[src/rtl/dice_pkg.sv]
// Shared definitions for the dice roll controller: die codes, face counts and FSM states.
package dice_pkg;

  localparam logic [2:0] DIE_D4     = 3'd0;
  localparam logic [2:0] DIE_D6     = 3'd1;
  localparam logic [2:0] DIE_D8     = 3'd2;
  localparam logic [2:0] DIE_D10    = 3'd3;
  localparam logic [2:0] DIE_D12    = 3'd4;
  localparam logic [2:0] DIE_D20    = 3'd5;
  localparam logic [2:0] DIE_D100   = 3'd6;
  localparam logic [2:0] DIE_D6_ALT = 3'd7;

  typedef enum logic [1:0] {
    IDLE    = 2'd0,
    ROLLING = 2'd1,
    HOLD    = 2'd2
  } state_t;

  // Number of faces for a die code; the spare code 7 behaves as a d6.
  function automatic logic [6:0] face_count(input logic [2:0] code);
    case (code)
      DIE_D4:              return 7'd4;
      DIE_D6, DIE_D6_ALT:  return 7'd6;
      DIE_D8:              return 7'd8;
      DIE_D10:             return 7'd10;
      DIE_D12:             return 7'd12;
      DIE_D20:             return 7'd20;
      DIE_D100:            return 7'd100;
      default:             return 7'd6;
    endcase
  endfunction

endpackage

[src/rtl/bin_to_bcd100.sv]
// Combinational 7-bit binary to three-digit BCD for values 0..100.
module bin_to_bcd100 (
  input  logic [6:0] bin,
  output logic [3:0] unit,
  output logic [3:0] diz,
  output logic [3:0] cent
);

  logic [6:0] rem;

  // Strip the hundreds digit (only ever 0 or 1), then split tens and units.
  always_comb begin
    if (bin >= 7'd100) begin
      cent = 4'd1;
      rem  = bin - 7'd100;
    end else begin
      cent = 4'd0;
      rem  = bin;
    end
    diz  = 4'(rem / 7'd10);
    unit = 4'(rem % 7'd10);
  end

endmodule

[src/rtl/dice_roll_ctrl.sv]
// Dice roll sequencer: press edge starts a timed rolling animation, then a
// final face 1..N is frozen and presented as binary and BCD.
module dice_roll_ctrl
  import dice_pkg::*;
#(
  parameter int ROLL_CYCLES = 50_000_000,
  parameter int ANIM_DIV    = 2_500_000
) (
  input  logic       Clk,
  input  logic       Rst,
  input  logic       Roll_Btn,
  input  logic [2:0] Dice_Sel,
  output logic [6:0] Value,
  output logic [3:0] Bcd_Unit,
  output logic [3:0] Bcd_Diz,
  output logic [3:0] Bcd_Cent,
  output logic       Rolling,
  output logic       Valid,
  output logic [7:0] Roll_Count
);

  localparam int TW = $clog2(ROLL_CYCLES);
  localparam int DW = (ANIM_DIV > 1) ? $clog2(ANIM_DIV) : 1;
  localparam logic [TW-1:0] TIMER_LAST = TW'(ROLL_CYCLES - 1);
  localparam logic [DW-1:0] DIV_LAST   = DW'(ANIM_DIV - 1);

  state_t        state, state_next;
  logic          btn_prev;
  logic          press;
  logic [2:0]    sel_lat, sel_lat_next;
  logic [6:0]    face, face_next, n_cur;
  logic [6:0]    value_next;
  logic [TW-1:0] timer, timer_next;
  logic [DW-1:0] divider, div_next;
  logic [7:0]    count_next;
  logic [3:0]    unit_next, diz_next, cent_next;

  assign press   = Roll_Btn & ~btn_prev;
  assign Rolling = (state == ROLLING);
  assign Valid   = (state == HOLD);

  // The die is frozen while rolling so a selector change cannot skew the result.
  assign n_cur     = (state == ROLLING) ? face_count(sel_lat) : face_count(Dice_Sel);
  assign face_next = (face >= n_cur) ? 7'd1 : face + 7'd1;

  // BCD is derived from the next Value so both registers always agree.
  bin_to_bcd100 u_bcd (
    .bin  (value_next),
    .unit (unit_next),
    .diz  (diz_next),
    .cent (cent_next)
  );

  // Next-state logic: press handling, animation refresh, final sample and HOLD exits.
  always_comb begin
    state_next   = state;
    value_next   = Value;
    sel_lat_next = sel_lat;
    timer_next   = timer;
    div_next     = divider;
    count_next   = Roll_Count;
    case (state)
      IDLE, HOLD: begin
        if (press) begin
          sel_lat_next = Dice_Sel;
          timer_next   = '0;
          div_next     = '0;
          state_next   = ROLLING;
        end else if (state == HOLD && Dice_Sel != sel_lat) begin
          value_next = 7'd0;
          state_next = IDLE;
        end
      end
      ROLLING: begin
        timer_next = timer + TW'(1);
        if (divider == DIV_LAST) begin
          value_next = face;
          div_next   = '0;
        end else begin
          div_next = divider + DW'(1);
        end
        if (timer == TIMER_LAST) begin
          value_next = face;
          count_next = Roll_Count + 8'd1;
          state_next = HOLD;
        end
      end
      default: state_next = IDLE;
    endcase
  end

  // State and output registers; reset abandons any roll in progress.
  always_ff @(posedge Clk) begin
    if (Rst) begin
      state      <= IDLE;
      btn_prev   <= 1'b0;
      sel_lat    <= 3'd0;
      face       <= 7'd1;
      timer      <= '0;
      divider    <= '0;
      Value      <= 7'd0;
      Bcd_Unit   <= 4'd0;
      Bcd_Diz    <= 4'd0;
      Bcd_Cent   <= 4'd0;
      Roll_Count <= 8'd0;
    end else begin
      state      <= state_next;
      btn_prev   <= Roll_Btn;
      sel_lat    <= sel_lat_next;
      face       <= face_next;
      timer      <= timer_next;
      divider    <= div_next;
      Value      <= value_next;
      Bcd_Unit   <= unit_next;
      Bcd_Diz    <= diz_next;
      Bcd_Cent   <= cent_next;
      Roll_Count <= count_next;
    end
  end

endmodule

[config.mk]
export PLATFORM = asap7
export DESIGN_NAME = dice_roll_ctrl
export DESIGN_NICKNAME = d
export VERILOG_FILES = /design/src/rtl/dice_pkg.sv /design/src/rtl/bin_to_bcd100.sv /design/src/rtl/dice_roll_ctrl.sv
export SDC_FILE = /design/constraint.sdc
export NUM_CORES = 1
export LEC_CHECK = 0
export ABC_CLOCK_PERIOD_IN_PS = 637
export BUFFER_PORTS_ARGS = -buffer_cell BUFx4_ASAP7_75t_R
export CORE_UTILIZATION = 56
export CORNER = TC
export DETAILED_ROUTE_END_ITERATION = 6
export HOLD_SLACK_MARGIN = 6.0
export PLACE_DENSITY = 0.79
export SKIP_LAST_GASP = 1
export SLEW_MARGIN = 20
export SYNTH_ARGS = -nofsm -noshare
export SYNTH_HDL_FRONTEND = slang
export SYNTH_SLANG_ARGS = --single-unit
[constraint.sdc]
# times in ps, capacitances in fF
create_clock -name Clk -period 637 [get_ports Clk]
set_clock_uncertainty 20 [all_clocks]
set_input_delay 63.7 -clock Clk [delete_from_list [all_inputs] [get_ports Clk]]
set_output_delay 63.7 -clock Clk [all_outputs]
set_load 0.5 [all_outputs]
# Word-level counts from Yosys, hierarchy flattened
# Memory sizes are Yosys's and may differ from the RTL's. A register that Yosys moved wholly into a read port is not among the register bits.
# Cells that the tools add are included.
[classes]
n_eq_ne = 8
reduce_logical = 9
n_lt_le_gt_ge = 2
bitwise = 2
n_mux = 19
n_div = 2
n_addsub = 5
[op_table]
columns = ["op", "n"]
rows = [
  ["$pmux 26 s2", 1],
  ["$mux 22", 2],
  ["$pmux 22 s2", 1],
  ["$mux 7", 6],
  ["$add 26x1->26 const B", 1],
  ["$eq 26x26->1 const B", 1],
  ["$mux 26", 1],
  ["$add 22x1->22 const B", 1],
  ["$eq 22x22->1 const B", 1],
  ["$pmux 7 s2", 1],
  ["$add 8x1->8 const B", 1],
  ["$reduce_and 2->1", 4],
  ["$add 7x1->7 const B", 1],
  ["$div 7x4->7 const B", 1],
  ["$ge 7x7->1", 1],
  ["$ge 7x7->1 const B", 1],
  ["$mod 7x4->7 const B", 1],
  ["$sub 7x7->7 const B", 1],
  ["$mux 2", 3],
  ["$mux 3", 2],
  ["$pmux 2 s2", 1],
  ["$reduce_or 2->1", 2],
  ["$ne 3x3->1", 1],
  ["$ne 3x3->1 const B", 1],
  ["other kinds (10)", 10],
]
[totals]
input_bits = 6
output_inout_bits = 29
romBits = 96
register_bits = 88
memories = 2
[mem_list]
columns = ["memory", "words", "width", "read_ports", "rd_clocked_by_memory_dff", "wr", "line_no", "rtl"]
rows = [
  ["(name not given)", 8, 6, 1, 0, 0, "dice_pkg.sv:21", "case (code)"],
  ["(name not given)", 8, 6, 1, 1, 0, "dice_pkg.sv:21", ""],
]

# Depth between registers and ports, before layout
# Gate-level depths: netlist (run 1).
[logic_depth]
word_depth = 8
mapped_depth = 13
ltp_nobuf = 11

# By module
# Synthesis (run 1) repeated with hierarchy kept, for this count alone.
[unflattened]
cells_unflattened = 662
hier_area_um2 = 80.598
[by_module_without_submodules]
columns = ["module", "seq_area_each_um2", "area_per_inst_um2", "instances", "cells_per_inst"]
rows = [
  ["dice_roll_ctrl", 27.119, 71.267, 1, 570],
  ["bin_to_bcd100", 0.000, 9.331, 1, 92],
]

# Worst setup path after synthesis (run 1)
# Ideal clock, no wire load.
[synth_timing]
path_type = "register to register"
start = "register timer[3]"
end = "register Bcd_Unit[3]"
stages_incl_launch_ff = 14
setup_ps = 18.0
slack_ps = 153.5
arrival_time_ps = 445.5
cell_sequence = "DFFHQNx1 -> OR5x1 -> BUFx3 -> OR3x1 -> OR4x1 -> AO21x1 -> BUFx6f -> OA22x2 -> BUFx3 -> AND3x2 -> OAI21x1 -> AND4x1 -> AND5x1 -> AO21x2"
[synth_between]
elab_chain_cells = 6
word_cells_on_any_way = 7
[synth_lines]
columns = ["item", "line_no", "rtl"]
rows = [
  ["start: declaration", "dice_roll_ctrl.sv:33", "logic [TW-1:0] timer, timer_next;"],
  ["start signal: assignment", "dice_roll_ctrl.sv:111", "timer <= timer_next;"],
  ["$eq 26x26->1 (*)", "dice_roll_ctrl.sv:82", "if (timer == TIMER_LAST) begin"],
  ["$mux 7 (*)", "dice_roll_ctrl.sv:82", ""],
  ["$pmux 7 s2 (*)", "dice_roll_ctrl.sv:62", "case (state)"],
  ["$sub 7x7->7 or $ge 7x7->1 (tied branches)", "bin_to_bcd100.sv:15, bin_to_bcd100.sv:13", ""],
  ["$mux 7 (*)", "bin_to_bcd100.sv:13", "if (bin >= 7'd100) begin"],
  ["$mod 7x4->7 (*)", "bin_to_bcd100.sv:21", "unit = 4'(rem % 7'd10);"],
  ["end signal: assignment", "dice_roll_ctrl.sv:114", "Bcd_Unit <= unit_next;"],
  ["end: declaration", "dice_roll_ctrl.sv:14", "output logic [3:0] Bcd_Unit,"],
]
# Mark *: on every way between the ends. The rest lies on a longest branch, timed or not.
# A chain may end at the register's enable or synchronous reset.

# Worst setup path after layout (run 1)
[layout_timing]
start = "register timer[3]"
end = "register Bcd_Unit[1]"
# The elaborated chain is that of the path after synthesis.

==> impl_results.md, run 1 <==
* Vias at 5357
* HP Class: in -> reg
* CTS clk-pin slew, worst paths at 25 ps
* # setup viols final at 0
* Total Routing Usage GR at 0.09161
* CTS max path bufs at 2
* Num rows at 42
* Tcrit/Tclk final at 0.8300
* CTS resizes at 0
* CP max stage delay at 74 ps
* Min-Delay Startpoint: Roll_Btn
* Max Fclk at 1891 MHz
* Initial DRC count at 181
* P_int at 243.3 uW
* P per Cell Area at 4083 nW/um^2
* Largest net degree at the start of global routing at 52
* GPL Wtd Cong at 0.5466
* Die X at 13.51 um
* GRT Residual Overflow at 0
* Total wire length at 1323 um
* Core area at 129.8 um^2
* Synth Warn # at 1
* Yosys cell types at 36
* Clk pwr share at 0.355
* Crit-path cells: OR5x1 -> OR3x1 -> OR4x1 -> AO21x1 -> OAI22x1 -> AND4x1 -> NOR2x1 -> AO21x1 -> OAI21x1 -> AO32x1
* Final HPWL DP at 909.5 um
* Syn avg cell area at 0.1209 um^2
* Critical path startpoint: timer[3]
* Die ar. at 182.6 um^2
* Number of synthesized register bits at 89
* Most common cell after layout, fill and taps aside: DFFHQNx1
* Initial core utilization at 0.5718
* Reg power frac at 0.534
* Worst Path Required at 669 ps
* Final core occ at 0.6101
* Type of the worst setup path: reg -> reg
* Number of buffers added on ports at 31
* Area Growth Syn to Fin at 6.698%
* Cell family with most CP delay: simple AND/OR/NAND/NOR gates
* Leakage at 0.07450 uW
* Crit path top cell by count: AO21x1
* WL/cell at 1.861 um
* Slew at the pin closest to its max-slew limit at 207.8 ps
* CP endpoint kind: flop
* Crit-path max FO at 12
* Crit-path slowest cell: OR5x1
* Mapped Cells at 614
* Hold Fails Final Rpt at 0
* Worst r2r src: timer[3]
* Sum of buffers and inverters on the critical path at 0
* CTS tree: done
* Seq/Total Area, Yosys at 0.3496
* # diodes at 0
* Psw at 79.98 uW
* WP data arrival at 561 ps
* Peak supply drop at 1564 uV
* Worst Setup Start Kind: flop
* ANT nets after route at 0
* Vias per cell at 7.534
* Status: finished, final reports clean
* Switch share at 0.2473
* Skew-Pair Late Insertion Delay at 66 ps
* Slew Viols, Final at 0
* Setup TNS at 0 ps
* H-tree depth at 3
* Max cap viols at 0
* Initial DRT Pass Iterations at 4
* Sink Count at 89
* DRC at 0
* Die Ht at 13.51 um
* Layout cell share with drive strength beyond 1 at 0.2217
* First-pass GRT wire length at 2189 um
* Comb pwr share at 0.111
* Period minus WS final at 528.7 ps
* CTS buffer count at 9
* Io pins at 35
* Rel. slew slack at 0.3507
* Nets at 629
* Commonest cells after routing, fill and taps aside: DFFHQNx1 (89), INVx1 (74), OR3x1 (73), NAND2x1 (52), BUFx4 (40)
* Unrepaired setup endpoints after global routing: false
* Mapped cell area at 74.23 um^2
* Vias in the first global route at 4841
* Clock root cell: BUFx4
## layout make-up
cell class,count,area [um^2]
Clock buffer,15,2.027
Fill cell,679,50.62
Inverter,74,3.237
Multi-Input combinational cell,411,41.90
Sequential cell,89,25.95
Tap cell,84,2.449
Tie cell,3,0.1312
Timing Repair Buffer,35,3.499
## through the flow
stage / hold WS (ps) / total power [uW] / cell area, um^2 / instances / setup WS (ps)
2_1_floorplan: 44.50 / 212.2 / 74.31 / 616 / 153.5
3_3_place_gp: 47.69 / 215.3 / 77.10 / 695 / 122.0
3_5_place_dp: 47.02 / 215.7 / 77.10 / 695 / 114.2
4_1_cts: 20.06 / 324.7 / 79.20 / 711 / 114.0
5_1_grt: 17.19 / 331.6 / 79.20 / 711 / 94.69
6_report: 22.79 / 323.3 / 79.20 / 711 / 108.3
## cell usage after synthesis
| library cell | count | share of area |
|---|---|---|
| XNOR2x1 | 1 | 0.0024 |
| OA21x2 | 21 | 0.029 |
| AND3x1 | 28 | 0.033 |
| AO221x1 | 3 | 0.0059 |
| AOI21x1 | 37 | 0.058 |
| XOR2x2 | 2 | 0.0043 |
| BUFx2 | 30 | 0.029 |
| BUFx6f | 2 | 0.0039 |
| AO211x2 | 1 | 0.0031 |
| AND2x2 | 23 | 0.027 |
| NOR2x1 | 20 | 0.024 |
| NAND2x1 | 52 | 0.061 |
| INVx1 | 74 | 0.044 |
| OR2x2 | 12 | 0.014 |
| AO21x2 | 1 | 0.0014 |
| NOR3x1 | 5 | 0.011 |
| BUFx3 | 7 | 0.0082 |
| TIELOx1 | 1 | 0.00059 |
| AND5x1 | 4 | 0.0063 |
| OR5x1 | 8 | 0.013 |
| AO32x1 | 1 | 0.0016 |
| OR4x1 | 18 | 0.025 |
| NAND3x1 | 1 | 0.0022 |
| OA22x2 | 6 | 0.012 |
| MAJx2 | 5 | 0.0088 |
| AND4x1 | 10 | 0.014 |
| AOI211x1 | 6 | 0.014 |
| XNOR2x2 | 4 | 0.0086 |
| OR3x1 | 73 | 0.086 |
| AND3x2 | 1 | 0.0014 |
| OAI22x1 | 7 | 0.014 |
| AO21x1 | 32 | 0.038 |
| OAI21x1 | 16 | 0.025 |
| OA211x2 | 12 | 0.019 |
| AO31x2 | 1 | 0.0031 |
| DFFHQNx1 | 89 | 0.35 |
## path summary, 6_finish.rpt
| check | to | slack (ps) | depth (start not counted) |
|---|---|---|---|
| worst max register to register | Bcd_Unit[1] | 108 | 10 |
| worst min register to register | divider[3] | 48 | 1 |
| worst min-delay path | btn_prev | 23 | 3 |
| worst max-delay path | Bcd_Unit[1] | 108 | 10 |
## cells by family after synthesis
| kind of cell | after synthesis | synth area share |
|---|---|---|
| flip-flops | 89 | 0.3496 |
| adder cells (fa/ha/maj) | 5 | 0.008839 |
| AND/OR/NAND/NOR | 255 | 0.3168 |
| XOR/XNOR | 7 | 0.01532 |
| buffers and inverters | 113 | 0.08525 |
| AO/OA/AOI/OAI | 144 | 0.2235 |
| other | 1 | 0.0005893 |
## power groups by stage
stage | clock network [uW] | registers, uW | logic [uW]
floorplan | 0 | 179 | 32.9
finish | 115 | 173 | 36.0
CTS | 116 | 173 | 36.0
global route | 121 | 173 | 37.7
detailed placement | 0 | 180 | 35.8
global placement | 0 | 180 | 35.5
## sequential cells by signal, summed over array words and instances (netlist names), named ones only
signal      count
Bcd_Diz         4
Roll_Count      8
sel_lat         3
timer          26
btn_prev        1
Bcd_Cent        1
divider        22
face            7
state           2
Bcd_Unit        3
Value           7
## worst register-to-register path: stages, from the launching register on
cell	delay, ps
DFFHQNx1	71
OR5x1	74
OR3x1	40
OR4x1	44
AO21x1	55
OAI22x1	63
AND4x1	54
NOR2x1	16
AO21x1	30
OAI21x1	20
AO32x1	29
## repair_timing
item / in CTS / in global routing
hold buffers: 1 / 0
setup buffers: 0 / 0
endpoints found under the hold margin: 1 / 0
## routing by layer
| metal | wire [um] | track usage | vias to the layer above | share of wire |
|---|---|---|---|---|
| M7 | 0 | 0 | - | 0 |
| M6 | 0 | 0 | 0 | 0 |
| M5 | 34 | 0.03001 | 0 | 0.026 |
| M4 | 103 | 0.02053 | 35 | 0.078 |
| M3 | 661 | 0.1782 | 273 | 0.50 |
| M2 | 525 | 0.2186 | 2916 | 0.40 |
| M1 | - | - | 2133 | - |
(Power assumes the default switching activity.)
==> run 2: changes to the inputs <==
--- a/config.mk
+++ b/config.mk
@@ -5,13 +5,13 @@
 export SDC_FILE = /design/constraint.sdc
 export NUM_CORES = 1
 export LEC_CHECK = 0
-export ABC_CLOCK_PERIOD_IN_PS = 637
+export ABC_CLOCK_PERIOD_IN_PS = 470
 export BUFFER_PORTS_ARGS = -buffer_cell BUFx4_ASAP7_75t_R
-export CORE_UTILIZATION = 56
+export CORE_UTILIZATION = 55
 export CORNER = TC
 export DETAILED_ROUTE_END_ITERATION = 6
 export HOLD_SLACK_MARGIN = 6.0
-export PLACE_DENSITY = 0.79
+export PLACE_DENSITY = 0.81
 export SKIP_LAST_GASP = 1
 export SLEW_MARGIN = 20
 export SYNTH_ARGS = -nofsm -noshare
==> constraint.sdc (replaced) <==
# times in ps, capacitances in fF
create_clock -name Clk -period 470 [get_ports Clk]
set_clock_uncertainty 20 [all_clocks]
set_input_delay 47 -clock Clk [delete_from_list [all_inputs] [get_ports Clk]]
set_output_delay 47 -clock Clk [all_outputs]
set_load 0.5 [all_outputs]
==> impl_results.md, run 2 (synthesized netlist as in run 1, its figures left out) <==
* Vias in the first global route at 5136 (+6.1%)
* Final HPWL DP at 1025 um (+13%)
* Num rows at 42 (unchanged)
* Initial core utilization at 0.5664 (-0.005345)
* Core area at 131.0 um^2 (+0.94%)
* Largest net degree at the start of global routing at 30 (-42%)
* Worst r2r src: timer[15]
* Layout cell share with drive strength beyond 1 at 0.2842 (+0.06255)
* Crit-path cells: OR4x1 -> OR3x1 -> OR4x1 -> AO21x2 -> OA22x2 -> OR3x1 -> OA211x2 -> OR3x1 -> AND5x1 -> AO21x2
* # diodes at 0 (unchanged)
* Max cap viols at 0 (unchanged)
* Slew Viols, Final at 0 (unchanged)
* GRT Residual Overflow at 0 (unchanged)
* First-pass GRT wire length at 2305 um (+5.3%)
* Max Fclk at 2165 MHz (+14%)
* Filler cell count at 700 (+3.1%)
* HP Class: in -> reg
* Rel. slew slack at 0.6135 (+0.2628)
* Crit path top cell by count: OR3x1
* Clock root cell: BUFx4
* Die ar. at 185.4 um^2 (+1.6%)
* Skew-Pair Late Insertion Delay at 66 ps (about the same)
* WL/cell at 1.857 um (-0.19%)
* Worst Hold End: Bcd_Diz[1]
* Sink Count at 89 (unchanged)
* Area Growth Syn to Fin at 13.91%
* Hold path depth at 3 (unchanged)
* DRC at 0 (unchanged)
* Number of buffers added on ports at 31 (unchanged)
* Status: finished, final reports clean
* Depth of the most critical reg-to-reg path at 10 (unchanged)
* GPL Wtd Cong at 0.5404 (-1.1%)
* Min-Delay Startpoint: Rst
* WP data arrival at 507 ps (-54 ps)
* CTS max path bufs at 2 (unchanged)
* Max reg flops at 26 (unchanged)
* Tot Pwr at 480.8 uW (+49%)
* Peak supply drop at 2226 uV (+42%)
* ANT nets after route at 0 (unchanged)
* Total Routing Usage GR at 0.09636 (+0.004752)
* Unrepaired setup endpoints after global routing: true
* Die X at 13.62 um (+0.78%)
* Slew at the pin closest to its max-slew limit at 123.7 ps (-84.10 ps)
* Sum of buffers and inverters on the critical path at 0 (unchanged)
* Worst Path Required at 515 ps (-154 ps)
* # setup viols final at 0 (unchanged)
* Commonest cells after routing, fill and taps aside: DFFHQNx1 (89), INVx1 (74), OR3x1 (73), NAND2x1 (52), BUFx3 (49)
* Vias per cell at 7.244 (-3.9%)
* Leakage at 0.08611 uW (+16%)
* Hold Fails Final Rpt at 0 (unchanged)
* Cell family with most CP delay: simple AND/OR/NAND/NOR gates
* Largest Register: timer
* P per Cell Area at 5687 nW/um^2 (+39%)
* H-tree depth at 3 (unchanged)
* CTS tree: done
* CP max stage delay at 66 ps (-8 ps)
* Initial DRC count at 77 (-57%)
* Biggest registers after layout: timer (26), divider (22), Roll_Count (8)
* Io pins at 35 (unchanged)
* Worst reg2reg endpoint: Bcd_Unit[3]
* Most common cell after layout, fill and taps aside: DFFHQNx1
* Final core occ at 0.6452 (+0.03513)
* Period minus WS final at 461.9 ps (-66.79 ps)
* Initial DRT Pass Iterations at 4 (unchanged)
* Die Ht at 13.62 um (+0.78%)
* Nets at 680 (+8.1%)
* CTS clk-pin slew, worst paths at 29 ps (+4 ps)
* CTS buffer count at 9 (unchanged)
* Crit-path slowest cell: DFFHQNx1
* Worst Setup Start Kind: flop
* Sequential Area at 25.95 um^2 (unchanged)
* Crit-path max FO at 11 (-1)
* CP endpoint kind: flop
* Type of the worst setup path: reg -> reg
* Multi-input gate area at 41.93 um^2 (about the same)
* Tcrit/Tclk final at 0.9829 (+0.1528)
* Vias at 5527 (+3.2%)
* Internal reg-to-reg setup slack at 8 ps (-100 ps)
* Total wire length at 1417 um (+7.1%)
==> run 2: power by group <==
group          switching (uW)  internal (uW)  total [uW]
registers                4.71            228         233
logic                    30.6           21.9        52.6
clock network            78.6            116         195
total                     114            367         481
==> run 2: final cells by class <==
cell class	count	area share
tie cells	3	0.001552
inverters	74	0.03828
multi-input cells	411	0.4959
well taps	84	0.02897
repair buffers	86	0.09588
clock buffers	16	0.03242
flip-flops and latches	89	0.3069
==> run 2: routing by layer <==
metal | vias to the layer above | GRT usage | wire length (um) | part of all wire
M7 | - | 0 | 0 | 0
M2 | 2995 | 0.2075 | 522 | 0.37
M1 | 2237 | - | - | -
M6 | 0 | 0 | 0 | 0
M5 | 0 | 0.02925 | 34 | 0.024
M4 | 37 | 0.01990 | 109 | 0.077
M3 | 258 | 0.2095 | 750 | 0.53
==> run 2: through the flow <==
stage          worst slack (ps)  cell area [um^2]  TNS, ps  cells  hold slack [ps]
2_1_floorplan            -11.78             74.39   -20.55    616            33.05
3_3_place_gp             -4.362             80.85   -4.362    737            47.53
4_1_cts                   8.857             84.20        0    759            17.93
6_report                  8.053             84.55        0    763            18.27
5_1_grt                  -1.947             84.55   -1.947    763            17.09
3_5_place_dp             -12.16             80.85   -20.46    737            48.43
==> run 2: worst max path at each step <==
stage	startpoint	to	slack, ps	depth (start not counted)
2_1_floorplan	timer[3]	Bcd_Unit[3]	-12	13
3_3_place_gp	timer[15]	Bcd_Unit[3]	-4	10
3_5_place_dp	timer[15]	Bcd_Unit[3]	-12	10
4_1_cts	timer[15]	Bcd_Unit[3]	9	10
5_1_grt	timer[15]	Bcd_Unit[3]	-2	10
6_report	timer[15]	Bcd_Unit[3]	8	10
==> run 2: worst min-delay path, cell delays in order <==
cell,delay [ps]
BUFx2,13
BUFx4,44
AOI21x1,16
==> run 2: timing repair <==
| item | CTS | global route |
|---|---|---|
| hold buffers | 3 | 0 |
| endpoints found under the setup margin | 3 | 2 |
| gates resized for setup | 1 | 0 |
| setup buffers | 3 | 4 |
| pin swaps | 2 | 2 |
| hold endpoints to repair | 4 | 0 |
==> run 3: changes to the inputs <==
--- a/config.mk
+++ b/config.mk
@@ -7,11 +7,11 @@
 export LEC_CHECK = 0
 export ABC_CLOCK_PERIOD_IN_PS = 470
 export BUFFER_PORTS_ARGS = -buffer_cell BUFx4_ASAP7_75t_R
-export CORE_UTILIZATION = 55
+export CORE_UTILIZATION = 45
 export CORNER = TC
 export DETAILED_ROUTE_END_ITERATION = 6
 export HOLD_SLACK_MARGIN = 6.0
-export PLACE_DENSITY = 0.81
+export PLACE_DENSITY = 0.66
 export SKIP_LAST_GASP = 1
 export SLEW_MARGIN = 20
 export SYNTH_ARGS = -nofsm -noshare
==> impl_results.md, run 3 (synthesized netlist as in run 1, its figures left out) <==
* Initial DRT Pass Iterations at 4 (unchanged)
* CP endpoint kind: flop
* Internal reg-to-reg setup slack at 11 ps (+3 ps)
* Peak supply drop at 2354 uV (+5.8%)
* Nets at 699 (+2.8%)
* Vias per cell at 7.092 (-2.1%)
* Worst Setup Start Kind: flop
* Leakage at 0.08885 uW (+3.2%)
* Largest Register: timer
* GPL Wtd Cong at 0.5476 (+1.3%)
* Hold path depth at 3 (unchanged)
* Worst reg2reg endpoint: Bcd_Unit[3]
* Initial DRC count at 89 (+16%)
* Initial core utilization at 0.4570 (-0.1094)
* # diodes at 0 (unchanged)
* Die Ht at 14.84 um (+9.0%)
* P per Cell Area at 5285 nW/um^2 (-7.1%)
* Biggest registers after layout: timer (26), divider (22), Roll_Count (8)
* WP data arrival at 503 ps (-4 ps)
* Layout cell share with drive strength beyond 1 at 0.3052 (+0.02092)
* Max Fclk at 2178 MHz (+0.59%)
* Crit-path slowest cell: DFFHQNx1
* Worst Hold End: Bcd_Diz[1]
* # setup viols final at 0 (unchanged)
* Period minus WS final at 459.2 ps (-2.725 ps)
* Commonest cells after routing, fill and taps aside: DFFHQNx1 (89), INVx1 (74), OR3x1 (73), BUFx3 (69), NAND2x1 (52)
* Skew-Pair Late Insertion Delay at 66 ps (about the same)
* Max cap viols at 0 (unchanged)
* Sum of buffers and inverters on the critical path at 2 (+2)
* CP max stage delay at 56 ps (-9 ps)
* CTS tree: done
* Io pins at 35 (unchanged)
* Final HPWL DP at 1017 um (-0.82%)
* Tcrit/Tclk final at 0.9771 (-0.005797)
* Slew at the pin closest to its max-slew limit at 139.4 ps (+15.76 ps)
* First-pass GRT wire length at 2344 um (+1.7%)
* Vias at 5617 (+1.6%)
* CTS buffer count at 9 (unchanged)
* WL/cell at 1.813 um (-2.4%)
* Type of the worst setup path: reg -> reg
* Largest net degree at the start of global routing at 31 (+3.3%)
* Slew Viols, Final at 0 (unchanged)
* Fin area at 86.12 um^2 (+1.9%)
* DRC at 0 (unchanged)
* Setup TNS at 0 ps (unchanged)
* ANT nets after route at 0 (unchanged)
* Die ar. at 220.3 um^2 (+19%)
* Worst r2r src: timer[4]
* Total wire length at 1436 um (+1.3%)
* Fin cells at 792 (+3.8%)
* Die X at 14.84 um (+9.0%)
* Status: finished, final reports clean
* Core area at 162.4 um^2 (+24%)
* HP Class: in -> reg
* Area after DPL at 82.45 um^2 (+2.0%)
* H-tree depth at 3 (unchanged)
* CTS max path bufs at 2 (unchanged)
* Hold Fails Final Rpt at 0 (unchanged)
* Vias in the first global route at 5156 (+0.39%)
* Depth of the most critical reg-to-reg path at 12 (+2)
* Max reg flops at 26 (unchanged)
* Sink Count at 89 (unchanged)
* Most common cell after layout, fill and taps aside: DFFHQNx1
* Rel. slew slack at 0.5643 (-0.04924)
* CTS clk-pin slew, worst paths at 27 ps (-2 ps)
* Total Routing Usage GR at 0.07889 (-0.01746)
* GRT Residual Overflow at 0 (unchanged)
* Area Growth Syn to Fin at 16.03%
* Clock root cell: BUFx4
* Crit-path cells: OR5x1 -> BUFx3 -> NOR3x2 -> AND4x1 -> OA22x2 -> OAI22x1 -> BUFx3 -> OR3x1 -> OA211x2 -> OR3x1 -> AND5x1 -> AO21x2
* Worst Path Required at 514 ps (-2 ps)
* Placed Cells at 762 (+3.4%)
* Num rows at 47 (+12%)
* Number of buffers added on ports at 31 (unchanged)
* Min-Delay Startpoint: Rst
* Crit-path max FO at 7 (-4)
* Cell family with most CP delay: simple AND/OR/NAND/NOR gates
run 3: cell count changes in the layout (fill, tap and decap cells not counted), moves of 2 or more:
cell	delta
BUFx3	+20
BUFx4f	-2
BUFx6f	-2
INVx3	+2
run 3: cell type report:
class / count / area [um^2]
Timing Repair Buffer: 104 / 9.564
Fill cell: 834 / 76.28
Sequential cell: 89 / 25.95
Tie cell: 3 / 0.1312
Multi-Input combinational cell: 412 / 42.21
Clock buffer: 14 / 2.143
Clock inverter: 2 / 0.1458
Tap cell: 94 / 2.741
Inverter: 74 / 3.237
run 3: timing repair:
item	in CTS	in global routing
endpoints found under the setup margin	0	4
resized for setup	0	2
hold endpoints to repair	3	0
hold buffers	3	0
setup buffers	0	10
run 3: metrics by stage:
stage	utilization	setup WS, ps	total power, uW	hold WS [ps]
after CTS	0.5231	1.458	456.3	18.77
after global placement	0.5077	7.902	294.1	47.61
after global routing	0.5303	-0.4602	466.3	18.25
final	0.5303	10.78	455.2	19.32
after floorplan	-	-11.78	287.6	33.05
after detailed placement	0.5077	3.931	294.9	48.31
run 3: power by group:
group | total (uW) | internal, uW | leakage (uW) | switching (uW)
registers | 233 | 228 | 0.0195 | 4.78
logic | 53.0 | 22.3 | 0.0662 | 30.7
clock network | 169 | 91.4 | 0.00310 | 77.4
total | 455 | 342 | 0.0889 | 113
run 3: routing by layer:
| metal | wire length, um | vias up | track usage | share of wire |
|---|---|---|---|---|
| M5 | 30 | 0 | 0.02146 | 0.021 |
| M4 | 94 | 32 | 0.01992 | 0.065 |
| M6 | 0 | 0 | 0 | 0 |
| M7 | 0 | - | 0 | 0 |
| M3 | 748 | 242 | 0.1663 | 0.52 |
| M1 | - | 2277 | - | - |
| M2 | 563 | 3066 | 0.1735 | 0.39 |
run 3: how the worst max path moves through the flow:
stage | startpoint | endpoint | slack, ps | cells past startpoint
after floorplan | timer[3] | Bcd_Unit[3] | -12 | 13
after global placement | divider[8] | Bcd_Unit[3] | 8 | 10
after detailed placement | divider[8] | Bcd_Unit[1] | 4 | 10
after CTS | divider[10] | Bcd_Unit[3] | 1 | 10
after global routing | timer[3] | Bcd_Unit[1] | -0.5 | 12
final | timer[4] | Bcd_Unit[3] | 11 | 12
run 3: tightest hold or removal path: stages:
cell and delay, ps:
BUFx2 13, BUFx4 43, AOI21x1 16
